<file path="src/rtl/zero_check_sched.sv">
// Multi-cycle zero detect: two requesters share one external SLICE-wide NOR slice.
// The operand is scanned chunk by chunk, and the scan stops at the first non-zero chunk.
module zero_check_sched #(
  parameter int unsigned WIDTH = 64,
  parameter int unsigned SLICE = 16
) (
  input  logic             clk,
  input  logic             reset,
  input  logic             req0_valid,
  input  logic [WIDTH-1:0] req0_data,
  output logic             req0_ready,
  input  logic             req1_valid,
  input  logic [WIDTH-1:0] req1_data,
  output logic             req1_ready,
  output logic [SLICE-1:0] slice_in,
  input  logic             slice_nor,
  output logic             resp_valid,
  output logic             resp_id,
  output logic             resp_zero,
  input  logic             resp_ready
);

  localparam int unsigned NSLICE = WIDTH / SLICE;
  localparam int unsigned IdxW   = (NSLICE > 1) ? $clog2(NSLICE) : 1;
  localparam logic [IdxW-1:0] LastIdx = IdxW'(NSLICE - 1);

  typedef enum logic [1:0] {StIdle, StScan, StResp} state_e;

  state_e           state_q;
  logic [WIDTH-1:0] operand_q;
  logic [IdxW-1:0]  idx_q;
  logic             acc_q;
  logic             id_q;
  logic             last_grant_q;
  logic             grant;
  logic             accept;

  // Round-robin only matters under contention; a lone requester always wins.
  always_comb begin
    grant = 1'b0;
    if (req0_valid && req1_valid) begin
      grant = ~last_grant_q;
    end else if (req1_valid) begin
      grant = 1'b1;
    end
  end

  always_comb begin
    req0_ready = (state_q == StIdle) && !reset && req0_valid && !grant;
    req1_ready = (state_q == StIdle) && !reset && req1_valid && grant;
    accept     = req0_ready || req1_ready;
  end

  always_comb begin
    slice_in = '0;
    if (state_q == StScan) begin
      slice_in = operand_q[idx_q * SLICE +: SLICE];
    end
  end

  always_ff @(posedge clk) begin
    if (reset) begin
      state_q      <= StIdle;
      operand_q    <= '0;
      idx_q        <= '0;
      acc_q        <= 1'b0;
      id_q         <= 1'b0;
      last_grant_q <= 1'b1;  // requester 0 wins the first contended grant
      resp_valid   <= 1'b0;
      resp_id      <= 1'b0;
      resp_zero    <= 1'b0;
    end else begin
      unique case (state_q)
        StIdle: begin
          if (accept) begin
            operand_q    <= grant ? req1_data : req0_data;
            id_q         <= grant;
            last_grant_q <= grant;
            idx_q        <= '0;
            acc_q        <= 1'b1;
            state_q      <= StScan;
          end
        end
        StScan: begin
          acc_q <= acc_q & slice_nor;
          if (!slice_nor) begin
            resp_zero  <= 1'b0;
            resp_id    <= id_q;
            resp_valid <= 1'b1;
            state_q    <= StResp;
          end else if (idx_q == LastIdx) begin
            resp_zero  <= acc_q;
            resp_id    <= id_q;
            resp_valid <= 1'b1;
            state_q    <= StResp;
          end else begin
            idx_q <= idx_q + 1'b1;
          end
        end
        StResp: begin
          if (resp_ready) begin
            resp_valid <= 1'b0;
            state_q    <= StIdle;
          end
        end
        default: state_q <= StIdle;
      endcase
    end
  end

endmodule

</file>
<file path="config.mk">
export PLATFORM = asap7
export DESIGN_NAME = zero_check_sched
export DESIGN_NICKNAME = d
export VERILOG_FILES = /design/src/rtl/zero_check_sched.sv
export SDC_FILE = /design/constraint.sdc
export NUM_CORES = 1
export LEC_CHECK = 0
export BUFFER_PORTS_ARGS = -buffer_cell BUFx2_ASAP7_75t_R
export CORE_UTILIZATION = 45
export CORNER = BC
export CTS_CLUSTER_SIZE = 25
export DETAILED_ROUTE_END_ITERATION = 6
export PLACE_DENSITY = 0.72
export SLEW_MARGIN = 20
export SYNTH_ARGS = -nofsm -noshare
export SYNTH_HDL_FRONTEND = slang
export SYNTH_SLANG_ARGS = --single-unit
</file>
<file path="constraint.sdc">
# times in ps, capacitances in fF
create_clock -name clk -period 205 [get_ports clk]
set_input_delay 30.75 -clock clk [delete_from_list [all_inputs] [get_ports clk]]
set_output_delay 30.75 -clock clk [all_outputs]
set_load 3 [all_outputs]
</file>
* Word-level counts from Yosys, hierarchy flattened *
Index checks and enable logic that the tools add are counted.

word-level totals
  register bits = 74
  input port bits = 134
  word-level logic and storage cells = 63

operators by class
  mux-type cells = 23
  add/subtract/negate cells = 1
  reduce and logical (&&, ||, !) cells = 18
  shift operators = 1
  bitwise gates (word level) = 2
  eq/ne operators = 9

operators by type and width
  cell                 number
  $mux 64              1
  $shiftx 64x7->16     1
  $mux 16              1
  $mux 2               7
  $mux 1               10
  $ne 2x2->1 const B   4
  $logic_and 1x1->1    6
  $pmux 2 s3           1
  $reduce_and 2->1     3
  $reduce_and 3->1     2
  $eq 2x2->1 const B   2
  $pmux 1 s2           2
  $pmux 2 s2           1
  $reduce_and 4->1     1
  $reduce_bool 2->1    2
  $ne 3x2->1 const B   1
  $add 2x1->2 const B  1
  $eq 2x1->1 const B   1
  $logic_not 1->1      2
  $logic_not 2->1      1
  $ne 2x1->1 const B   1
  $and 1x1->1          1
  $logic_or 1x1->1     1
  $not 1->1            1

* Logic depth before layout (Yosys ltp) *
Gate-level depths: netlist of the first run.

  depth in word-level cells = 7
  depth in mapped cells = 7
  mapped depth without buffers = 4

* Worst setup path after synthesis of the first run *
OpenSTA, ideal clock, no wires.

  path kind = reg-to-output
  start = register idx_q[1]
  end = output port slice_in[10]
  data required time = 174.2 ps
  path slack = 25.2 ps
  arrival = 149.0 ps
  cell stages (with the launch flop) = 6
  cells stage by stage = DFFHQNx1 BUFx2 BUFx2 NAND2x1 OA211x2 OA21x2

between the ends
  cells in the longest elaborated chain, start to end = 2

RTL lines
  element                 RTL line  RTL
  from (decl)             31        logic [IdxW-1:0] idx_q;
  from (signal assigned)  97        idx_q <= idx_q + 1'b1;
  $shiftx 64x7->16        57        slice_in = operand_q[idx_q * SLICE +: SLICE];
  $mux 16                 56        if (state_q == StScan) begin
  to (decl)               15        output logic [SLICE-1:0] slice_in,

Every way passes these cells.

* Worst setup path in the final report of the first run *
  start = register idx_q[1]
  end = output port slice_in[6]

The elaborated chain is that of the path after synthesis.

==> impl_metrics.env, run 1 <==
export IMPL_r2r_start="state_q[0]"
export IMPL_synth_area_leaders="DFFHQNx1, OA211x2, NAND2x1"
export IMPL_multiInputGateArea_um2=36.2
export IMPL_io_buffers=154
export IMPL_use_m2_pct=23.7
export IMPL_start_kind="register"
export IMPL_grt_max_degree=45
export IMPL_hold_class="input port to register"
export IMPL_area_growth_pct=23.2
export IMPL_busiest_layer="M2"
export IMPL_synthCells=537
export IMPL_maxClockFrequency_mhz=4420
export IMPL_post_synth_num_cell_types=22
export IMPL_hold_depth=3
export IMPL_dr_first_iter_drc_count=185
export IMPL_cp_max_fo=29
export IMPL_status="complete, but fails checks"
export IMPL_skew_ps=3.00
export IMPL_grt_overflow=0
export IMPL_max_stage_delay_ps=50
export IMPL_fin_tns_setup_ps=-271
export IMPL_drc=0
export IMPL_timing_final_crit_period_ps=226
export IMPL_cts_root_buf="BUFx4"
export IMPL_final_setup_viol_count=16
export IMPL_ys_seq_area_share_pct=34.0
export IMPL_syn_avg_cell_area_um2=0.118
export IMPL_ant_nets=0
export IMPL_drv_cap=0
export IMPL_endpoint_kind="output port"
export IMPL_clkSinkCount=74
export IMPL_cts_tree="done"
export IMPL_yosys_area_top_type="DFFHQNx1"
export IMPL_relSlewSlack_pct=74.0
export IMPL_synthesis_area_um2=63.5
export IMPL_cts_buffer_depth=2
export IMPL_dieWidth_um=13.9
export IMPL_path_class="register to output port"
export IMPL_antenna_cells=0
export IMPL_slew_violations=0
export IMPL_die_h_um=13.9
export IMPL_rows=43
export IMPL_synth_ff_type="DFFHQNx1"
export IMPL_crit_arrival_ps=196
export IMPL_holdWs_ps=2.19
export IMPL_p_per_area_mw_per_mm2=18600
export IMPL_reg2reg_depth=5
export IMPL_violations="setup timing"
export IMPL_r2r_end="operand_q[25]"
export IMPL_hold_end="state_q[1]"
export IMPL_worstHoldStart="resp_ready"
export IMPL_wirelength_um=1540
export IMPL_syn_nets=671
export IMPL_design_area_um2=78.2
export IMPL_use_m4_pct=3.26
export IMPL_fin_crit_sh_pct=110
export IMPL_clk_pin_slew_ps=18
export IMPL_p_leak_nw=52.2
export IMPL_h_tree_depth=3
export IMPL_layout_drive_gt1_share_pct=55.4
export IMPL_r2r_setup_slack_ps=16
export IMPL_die_area_um2=193
export IMPL_synthArstFlopShare_pct=0
export IMPL_dp_hpwl_um=1190
export IMPL_worst_slack_ps=-21.4
export IMPL_ys_seq_elements=74
export IMPL_vdd_drop_max_v=0.00565
export IMPL_seq_area_um2=21.6
export IMPL_hold_violations=0
export IMPL_rsz0062_at_grt="yes"
export IMPL_worstSkewPairLatency_ps=47
export IMPL_grt_pass1_vias=5031
export IMPL_use_m3_pct=16.3
export IMPL_io_pins=155
export IMPL_required_ps=174
export IMPL_worstMarginPinSlew_ps=83.1
export IMPL_fin_nets=806
export IMPL_synth_most_common_cell="NAND2x1"
export IMPL_fin_util_pct=57.0
export IMPL_crit_path_top_delay_cell="DFFHQNx2"
export IMPL_cts_buffers=9
export IMPL_core_area_um2=137
export IMPL_place_area_um2=75.2
export IMPL_grt_usage_pct=9.62
export IMPL_viasPerCell=6.86
export IMPL_yosysWarnings=1
export IMPL_crit_chain="BUFx10 -> NAND2x1 -> OA211x2 -> OA21x2 -> BUFx2"
export IMPL_first_pass_iters=4
export IMPL_initial_core_util_pct=46.2
export IMPL_synthTopCellsByCount="NAND2x1, OA211x2, DFFHQNx1"
export IMPL_instances_no_fill=763
export IMPL_fillCellCount=755
export IMPL_num_vias=5235
export IMPL_grt_pass1_wl_um=2370
export IMPL_place_congestion=0.579
export IMPL_dpl_cell_count=745
export IMPL_synth_top_area_share_pct=34.0
export IMPL_avgRoutedWirePerCell_um=2.02
## cells in the final DEF, fill, tap and decap left out
cell	synthesis	final
OA21x2	18	18
OAI22x1	1	1
AND3x1	4	3
DFFHQNx1	74	73
AO21x1	67	67
BUFx10	0	1
AND3x2	0	1
BUFx6f	3	16
AND2x4	0	1
AO221x1	1	1
AOI21x1	4	4
BUFx4	0	9
AND2x2	65	64
OR5x1	1	1
BUFx2	37	149
BUFx3	7	9
NOR2x1	4	4
OAI21x1	1	1
BUFx12	0	3
AND4x1	3	3
NAND2x1	100	100
OR3x4	0	1
INVx2	0	2
AOI211x1	1	1
OA211x2	98	98
DFFHQNx2	0	1
OR3x1	3	3
INVx1	42	40
BUFx4f	2	2
## timing repair
item | 4_1_cts | 5_1_grt
resized for setup | 23 | 1
setup buffers | 0 | 2
endpoints found under the setup margin | 16 | 17
endpoints found under the hold margin | 0 | 0
hold buffers | 0 | 0
cloned | 0 | 0
## through the flow
| stage | setup WS (ps) | power (mW) |
|---|---|---|
| global placement | 23.1 | 1.04 |
| detailed placement | 20.6 | 1.05 |
| CTS | -18.5 | 1.45 |
| finish | -21.4 | 1.45 |
| floorplan | 25.2 | 0.957 |
| global route | -24.3 | 1.49 |
## cell type report
class,instances,share of cell area (%)
clock buffer,16,2.50
inverter,42,2.39
multi-input combinational,372,46.3
sequential,74,27.6
tap,86,3.21
timing repair buffer,173,18.0
## worst max-delay path by stage
stage / from / to / slack, ps / cells after the start
after floorplan: idx_q[1] / slice_in[10] / 25 / 5
after global placement: state_q[0] / operand_q[13] / 23 / 5
after detailed placement: state_q[0] / operand_q[10] / 21 / 5
after CTS: idx_q[1] / slice_in[7] / -18 / 5
after global routing: idx_q[1] / slice_in[0] / -24 / 5
final: idx_q[1] / slice_in[6] / -21 / 5
## layer usage
metal	wire, um	vias to the layer above
M1	-	2103
M2	659	2691
M3	639	360
M4	150	81
M5	94	0
M6	0	0
M7	0	-
## worst max-delay path, delay by kind of cell (launching register included)
kind / cells / cell delay (ps)
AOI/OAI and AO/OA: 2 / 37
buffers and inverters: 2 / 43
DFF: 1 / 50
and+or+nand+nor: 1 / 13
## report_power, final
group / leakage [nW] / internal, mW / total (mW) / switching, mW
Sequential: 12.0 / 0.611 / 0.654 / 0.0426
Combinational: 38.6 / 0.214 / 0.381 / 0.167
Clock: 1.59 / 0.233 / 0.417 / 0.184
Total: 52.2 / 1.06 / 1.45 / 0.393
## logic make-up after synthesis
family                 synth area share, %
and+or+nand+nor                       25.1
AOI/OAI and AO/OA                     31.8
DFF                                   34.0
buffers and inverters                 9.16
## flip-flops by register name (all words and copies together) (netlist names)
signal,flops
last_grant_q,1
operand_q,64
id_q,1
state_q,2
resp_id,1
idx_q,2
resp_zero,1
acc_q,1
resp_valid,1
(Power assumes the default switching activity.)
==> run 2, diff against run 1 <==
--- a/config.mk
+++ b/config.mk
@@ -6,12 +6,13 @@
 export NUM_CORES = 1
 export LEC_CHECK = 0
 export BUFFER_PORTS_ARGS = -buffer_cell BUFx2_ASAP7_75t_R
+export CORE_ASPECT_RATIO = 1.1
 export CORE_UTILIZATION = 45
 export CORNER = BC
 export CTS_CLUSTER_SIZE = 25
 export DETAILED_ROUTE_END_ITERATION = 6
 export PLACE_DENSITY = 0.72
-export SLEW_MARGIN = 20
+export SLEW_MARGIN = 5
 export SYNTH_ARGS = -nofsm -noshare
 export SYNTH_HDL_FRONTEND = slang
 export SYNTH_SLANG_ARGS = --single-unit
==> run 2 against run 1 <==
  * Fmax is 1.1% higher
  * Non-clock buffer count increased by 6
  * Count of clock-buffer cells in the layout shrank 3
  * Largest cell class unchanged
  * Final cell count is 0.92% higher
  * Critical path depth is 1 higher
  * Combinational power hardly changed
  * Clock skew fell by 0.55 ps
  * Clock power is 25% lower
  * Sequential power hardly changed
  * Wire length grew 1.2%
  * Largest power group unchanged
  * The flow still finishes with violations (setup timing)
  * Power down 6.8%
==> impl_metrics.env, run 2 (same netlist as run 1, synthesis figures left out) <==
export IMPL_status="complete, but fails checks"
export IMPL_violations="setup timing"
export IMPL_post_place_ws_ps=16.6
export IMPL_cts_hold_buf=0
export IMPL_dr_first_iter_drc_count=161
export IMPL_r2r_setup_slack_ps=14
export IMPL_relSlewSlack_pct=73.6
export IMPL_grt_usage_pct=9.99
export IMPL_hold_depth=3
export IMPL_grt_max_degree=45
export IMPL_instances_no_fill=770
export IMPL_rsz0062_at_grt="yes"
export IMPL_routed_wl_m3_um=683
export IMPL_layout_common_cells="BUFx2, NAND2x1, OA211x2, DFFHQNx1, AO21x1"
export IMPL_dieWidth_um=13.3
export IMPL_drv_cap=0
export IMPL_m4_length_um=160
export IMPL_largest_reg_flops=64
export IMPL_hold_violations=0
export IMPL_clk_pin_slew_ps=16
export IMPL_die_h_um=14.5
export IMPL_wl_m2_um=616
export IMPL_core_area_um2=137
export IMPL_fin_nets=812
export IMPL_maxClockFrequency_mhz=4460
export IMPL_r2r_start="state_q[1]"
export IMPL_ant_nets=0
export IMPL_hold_class="input port to register"
export IMPL_cp_max_fo=11
export IMPL_hold_end="state_q[1]"
export IMPL_p_leak_nw=53.3
export IMPL_reg2reg_depth=6
export IMPL_fin_tns_setup_ps=-275
export IMPL_final_setup_viol_count=16
export IMPL_endpoint_kind="output port"
export IMPL_start_kind="register"
export IMPL_area_growth_pct=23.7
export IMPL_regMostFlops="operand_q"
export IMPL_timing_final_crit_period_ps=224
export IMPL_path_class="register to output port"
export IMPL_design_area_um2=78.6
export IMPL_crit_arrival_ps=193
export IMPL_place_area_um2=75.3
export IMPL_antenna_cells=0
export IMPL_die_area_um2=193
export IMPL_cts_root_buf="BUFx4"
export IMPL_clkSinkCount=74
export IMPL_fin_crit_sh_pct=109
export IMPL_layout_commonest_cell="BUFx2"
export IMPL_required_ps=174
export IMPL_top_layer="M5"
export IMPL_grt_pass1_vias=5039
export IMPL_io_pins=155
export IMPL_drc=0
export IMPL_r2r_end="operand_q[10]"
export IMPL_grt_pass1_wl_um=2450
export IMPL_grt_overflow=0
export IMPL_place_congestion=0.573
export IMPL_worstHoldStart="resp_ready"
export IMPL_h_tree_depth=3
export IMPL_dpl_cell_count=750
export IMPL_initial_core_util_pct=46.3
export IMPL_skew_ps=2.45
export IMPL_worst_slack_ps=-19.0
export IMPL_cts_buffers=9
export IMPL_cts_buffer_depth=2
export IMPL_top_regs="operand_q: 64 flops, idx_q: 2 flops, state_q: 2 flops"
export IMPL_dp_hpwl_um=1190
export IMPL_worstSkewPairLatency_ps=46
export IMPL_io_buffers=154
export IMPL_viasPerCell=6.75
export IMPL_wirelength_um=1560
export IMPL_slew_violations=0
export IMPL_cts_tree="done"
export IMPL_vdd_drop_max_v=0.00598
export IMPL_layout_drive_gt1_share_pct=55.6
export IMPL_first_pass_iters=4
export IMPL_avgRoutedWirePerCell_um=2.03
export IMPL_num_vias=5195
export IMPL_p_per_area_mw_per_mm2=17200
export IMPL_rows=45
export IMPL_worstMarginPinSlew_ps=84.6
## run 2: how the worst max path moves through the flow
stage	startpoint	endpoint	cells after the start
2_1_floorplan	idx_q[1]	slice_in[10]	5
3_3_place_gp	state_q[0]	operand_q[11]	5
3_5_place_dp	state_q[0]	operand_q[10]	5
4_1_cts	idx_q[1]	slice_in[6]	6
5_1_grt	idx_q[1]	slice_in[0]	6
6_report	idx_q[1]	slice_in[1]	6
## run 2: cell type report
class	instances	area [um2]
clock buffer	13	1.30
fill	763	58.6
inverter	42	1.85
multi-input combinational	372	36.3
sequential	74	21.6
tap	90	2.62
timing repair buffer	179	14.9
## run 2: per-stage QoR
| step | hold WS (ps) | utilization (%) | power [mW] |
|---|---|---|---|
| 2_1_floorplan | 36.6 | - | 0.957 |
| 3_3_place_gp | 37.6 | 54.9 | 1.04 |
| 3_5_place_dp | 38.3 | 54.9 | 1.04 |
| 4_1_cts | 2.34 | 57.0 | 1.35 |
| 5_1_grt | 2.86 | 57.3 | 1.39 |
| 6_report | 4.37 | 57.3 | 1.35 |
## run 2: report_power, final
part | switching (mW) | internal [mW]
Combinational | 0.167 | 0.217
Clock | 0.174 | 0.141
Sequential | 0.0425 | 0.612
## run 2: worst max-delay path: stages (launching register included)
cell      delay [ps]
DFFHQNx2          42
BUFx6f            18
BUFx6f            17
NAND2x1            7
OA211x2           25
OA21x2            18
BUFx2             17
## run 2: routing by layer
metal / global-route usage [%] / vias up
M6: 0 / 0
M7: 0 / -
M3: 17.8 / 339
M2: 23.3 / 2658
M5: 4.68 / 0
M1: - / 2112
M4: 3.54 / 86
## run 2: repair_timing
action / in CTS / in global routing
gates cloned: 3 / 0
endpoints found under the setup margin: 17 / 18
pin swaps: 0 / 1
setup buffers: 3 / 1
endpoints found under the hold margin: 0 / 0
gates resized for setup: 31 / 5
==> run 3, diff against run 2 <==
--- a/config.mk
+++ b/config.mk
@@ -11,6 +11,7 @@
 export CORNER = BC
 export CTS_CLUSTER_SIZE = 25
 export DETAILED_ROUTE_END_ITERATION = 6
+export GPL_TIMING_DRIVEN = 0
 export PLACE_DENSITY = 0.72
 export SLEW_MARGIN = 5
 export SYNTH_ARGS = -nofsm -noshare
==> run 3 against run 2 <==
  * The run still ends with setup timing unresolved
  * Fmax fell by 1.0%
  * First-iteration DRC count down 24%
  * Sequential share of layout area down 1.3 points
  * Flip-flop and latch count is the same
  * Die area is the same
  * Register-to-register slack lost 4 ps
  * Power up 5.8%
  * Highest routed layer unchanged
==> impl_metrics.env, run 3 (same netlist as run 1, synthesis figures left out) <==
export IMPL_place_congestion=0.609
export IMPL_avgRoutedWirePerCell_um=2.11
export IMPL_cts_buffer_depth=2
export IMPL_hold_depth=3
export IMPL_rows=45
export IMPL_cts_tree="done"
export IMPL_wirelength_um=1700
export IMPL_path_class="register to output port"
export IMPL_layout_drive_gt1_share_pct=58.8
export IMPL_die_area_um2=193
export IMPL_antenna_cells=0
export IMPL_cts_root_buf="BUFx4"
export IMPL_hold_violations=0
export IMPL_grt_max_degree=20
export IMPL_worst_slack_ps=-21.4
export IMPL_slew_violations=0
export IMPL_first_pass_iters=4
export IMPL_initial_core_util_pct=46.3
export IMPL_status="complete, but fails checks"
export IMPL_final_setup_viol_count=16
export IMPL_start_kind="register"
export IMPL_layout_common_cells="BUFx2, OA211x2, NAND2x1, DFFHQNx1, AO21x1"
export IMPL_place_area_um2=77.3
export IMPL_layout_commonest_cell="BUFx2"
export IMPL_skew_ps=2.44
export IMPL_wl_m2_um=621
export IMPL_p_leak_nw=57.4
export IMPL_routed_wl_m3_um=776
export IMPL_fillCellCount=790
export IMPL_io_pins=155
export IMPL_endpoint_kind="output port"
export IMPL_finalPower_mw=1.43
export IMPL_crit_arrival_ps=196
export IMPL_dieWidth_um=13.3
export IMPL_timing_final_crit_period_ps=226
export IMPL_ant_nets=0
export IMPL_p_per_area_mw_per_mm2=17400
export IMPL_violations="setup timing"
export IMPL_top_layer="M5"
export IMPL_clk_pin_slew_ps=17
export IMPL_design_area_um2=82.5
export IMPL_rsz0062_at_grt="yes"
export IMPL_largest_reg_flops=64
export IMPL_dp_hpwl_um=1360
export IMPL_drv_cap=0
export IMPL_num_vias=5484
export IMPL_worstMarginPinSlew_ps=37.4
export IMPL_viasPerCell=6.80
export IMPL_top_regs="operand_q: 64 flops, idx_q: 2 flops, state_q: 2 flops"
export IMPL_dr_first_iter_drc_count=123
export IMPL_grt_pass1_vias=5361
export IMPL_reg2reg_depth=7
export IMPL_fin_crit_sh_pct=110
export IMPL_grt_usage_pct=10.8
export IMPL_vdd_drop_max_v=0.00723
export IMPL_maxClockFrequency_mhz=4420
export IMPL_grt_overflow=0
export IMPL_cts_buffers=9
export IMPL_m4_length_um=200
export IMPL_relSlewSlack_pct=88.3
export IMPL_grt_pass1_wl_um=2620
export IMPL_die_h_um=14.5
export IMPL_cp_max_fo=8
export IMPL_post_place_ws_ps=0.0856
export IMPL_hold_class="input port to register"
export IMPL_h_tree_depth=3
export IMPL_io_buffers=153
export IMPL_fin_nets=846
export IMPL_clkSinkCount=74
export IMPL_core_area_um2=137
export IMPL_drc=0
export IMPL_worstSkewPairLatency_ps=47
export IMPL_area_growth_pct=29.9
export IMPL_r2r_setup_slack_ps=10
export IMPL_regMostFlops="operand_q"
export IMPL_required_ps=174
[run 3: timing repair]
action                                  4_1_cts  5_1_grt
hold endpoints to repair                      4        0
pin swaps                                     9       17
endpoints found under the setup margin       18       18
cloned                                        2        0
gates resized for setup                      46       21
hold buffers                                  1        0
setup buffers                                 7        4
[run 3: routing by layer]
layer | vias to the layer above | GRT usage [%]
M1 | 2182 | -
M2 | 2820 | 24.0
M3 | 392 | 20.4
M4 | 90 | 3.93
M5 | 0 | 4.91
M6 | 0 | 0
M7 | - | 0
[run 3: where the power goes]
group	internal (mW)	switching (mW)
combinational	0.233	0.178
clock	0.181	0.184
sequential	0.612	0.0435
[run 3: critical path: stages (launching register included)]
cell	delay [ps]
DFFHQNx1	43
BUFx6f	21
BUFx12f	16
NAND2x1	7
OA211x2	28
OA21x2	19
BUFx6f	13
[run 3: final timing paths]
check             startpoint       endpoint
hold reg to reg        acc_q          acc_q
setup reg to reg  state_q[0]  operand_q[11]
hold / removal    resp_ready     state_q[1]
setup / recovery    idx_q[1]   slice_in[10]
[run 3: final cells by class]
class | count | area, um2 | area share [%]
plain buffers | 46 | 4.37 | 5.30
clock buffers | 14 | 1.57 | 1.91
clock inverters | 1 | 0.0729 | 0.0884
inverters | 42 | 1.87 | 2.26
multi-input cells | 372 | 36.6 | 44.4
flip-flops and latches | 74 | 21.6 | 26.2
well taps | 90 | 2.62 | 3.18
repair buffers | 167 | 13.7 | 16.7
[run 3: stage by stage]
step                hold WS [ps]  instances  setup TNS [ps]  utilization [%]
detailed placement          38.8        780               0             56.4
floorplan                   36.6        537               0                -
global placement            38.1        780               0             56.4
global route               0.215        806            -391             60.1
CTS                         1.39        802            -304             59.1
finish                      2.39        806            -299             60.1
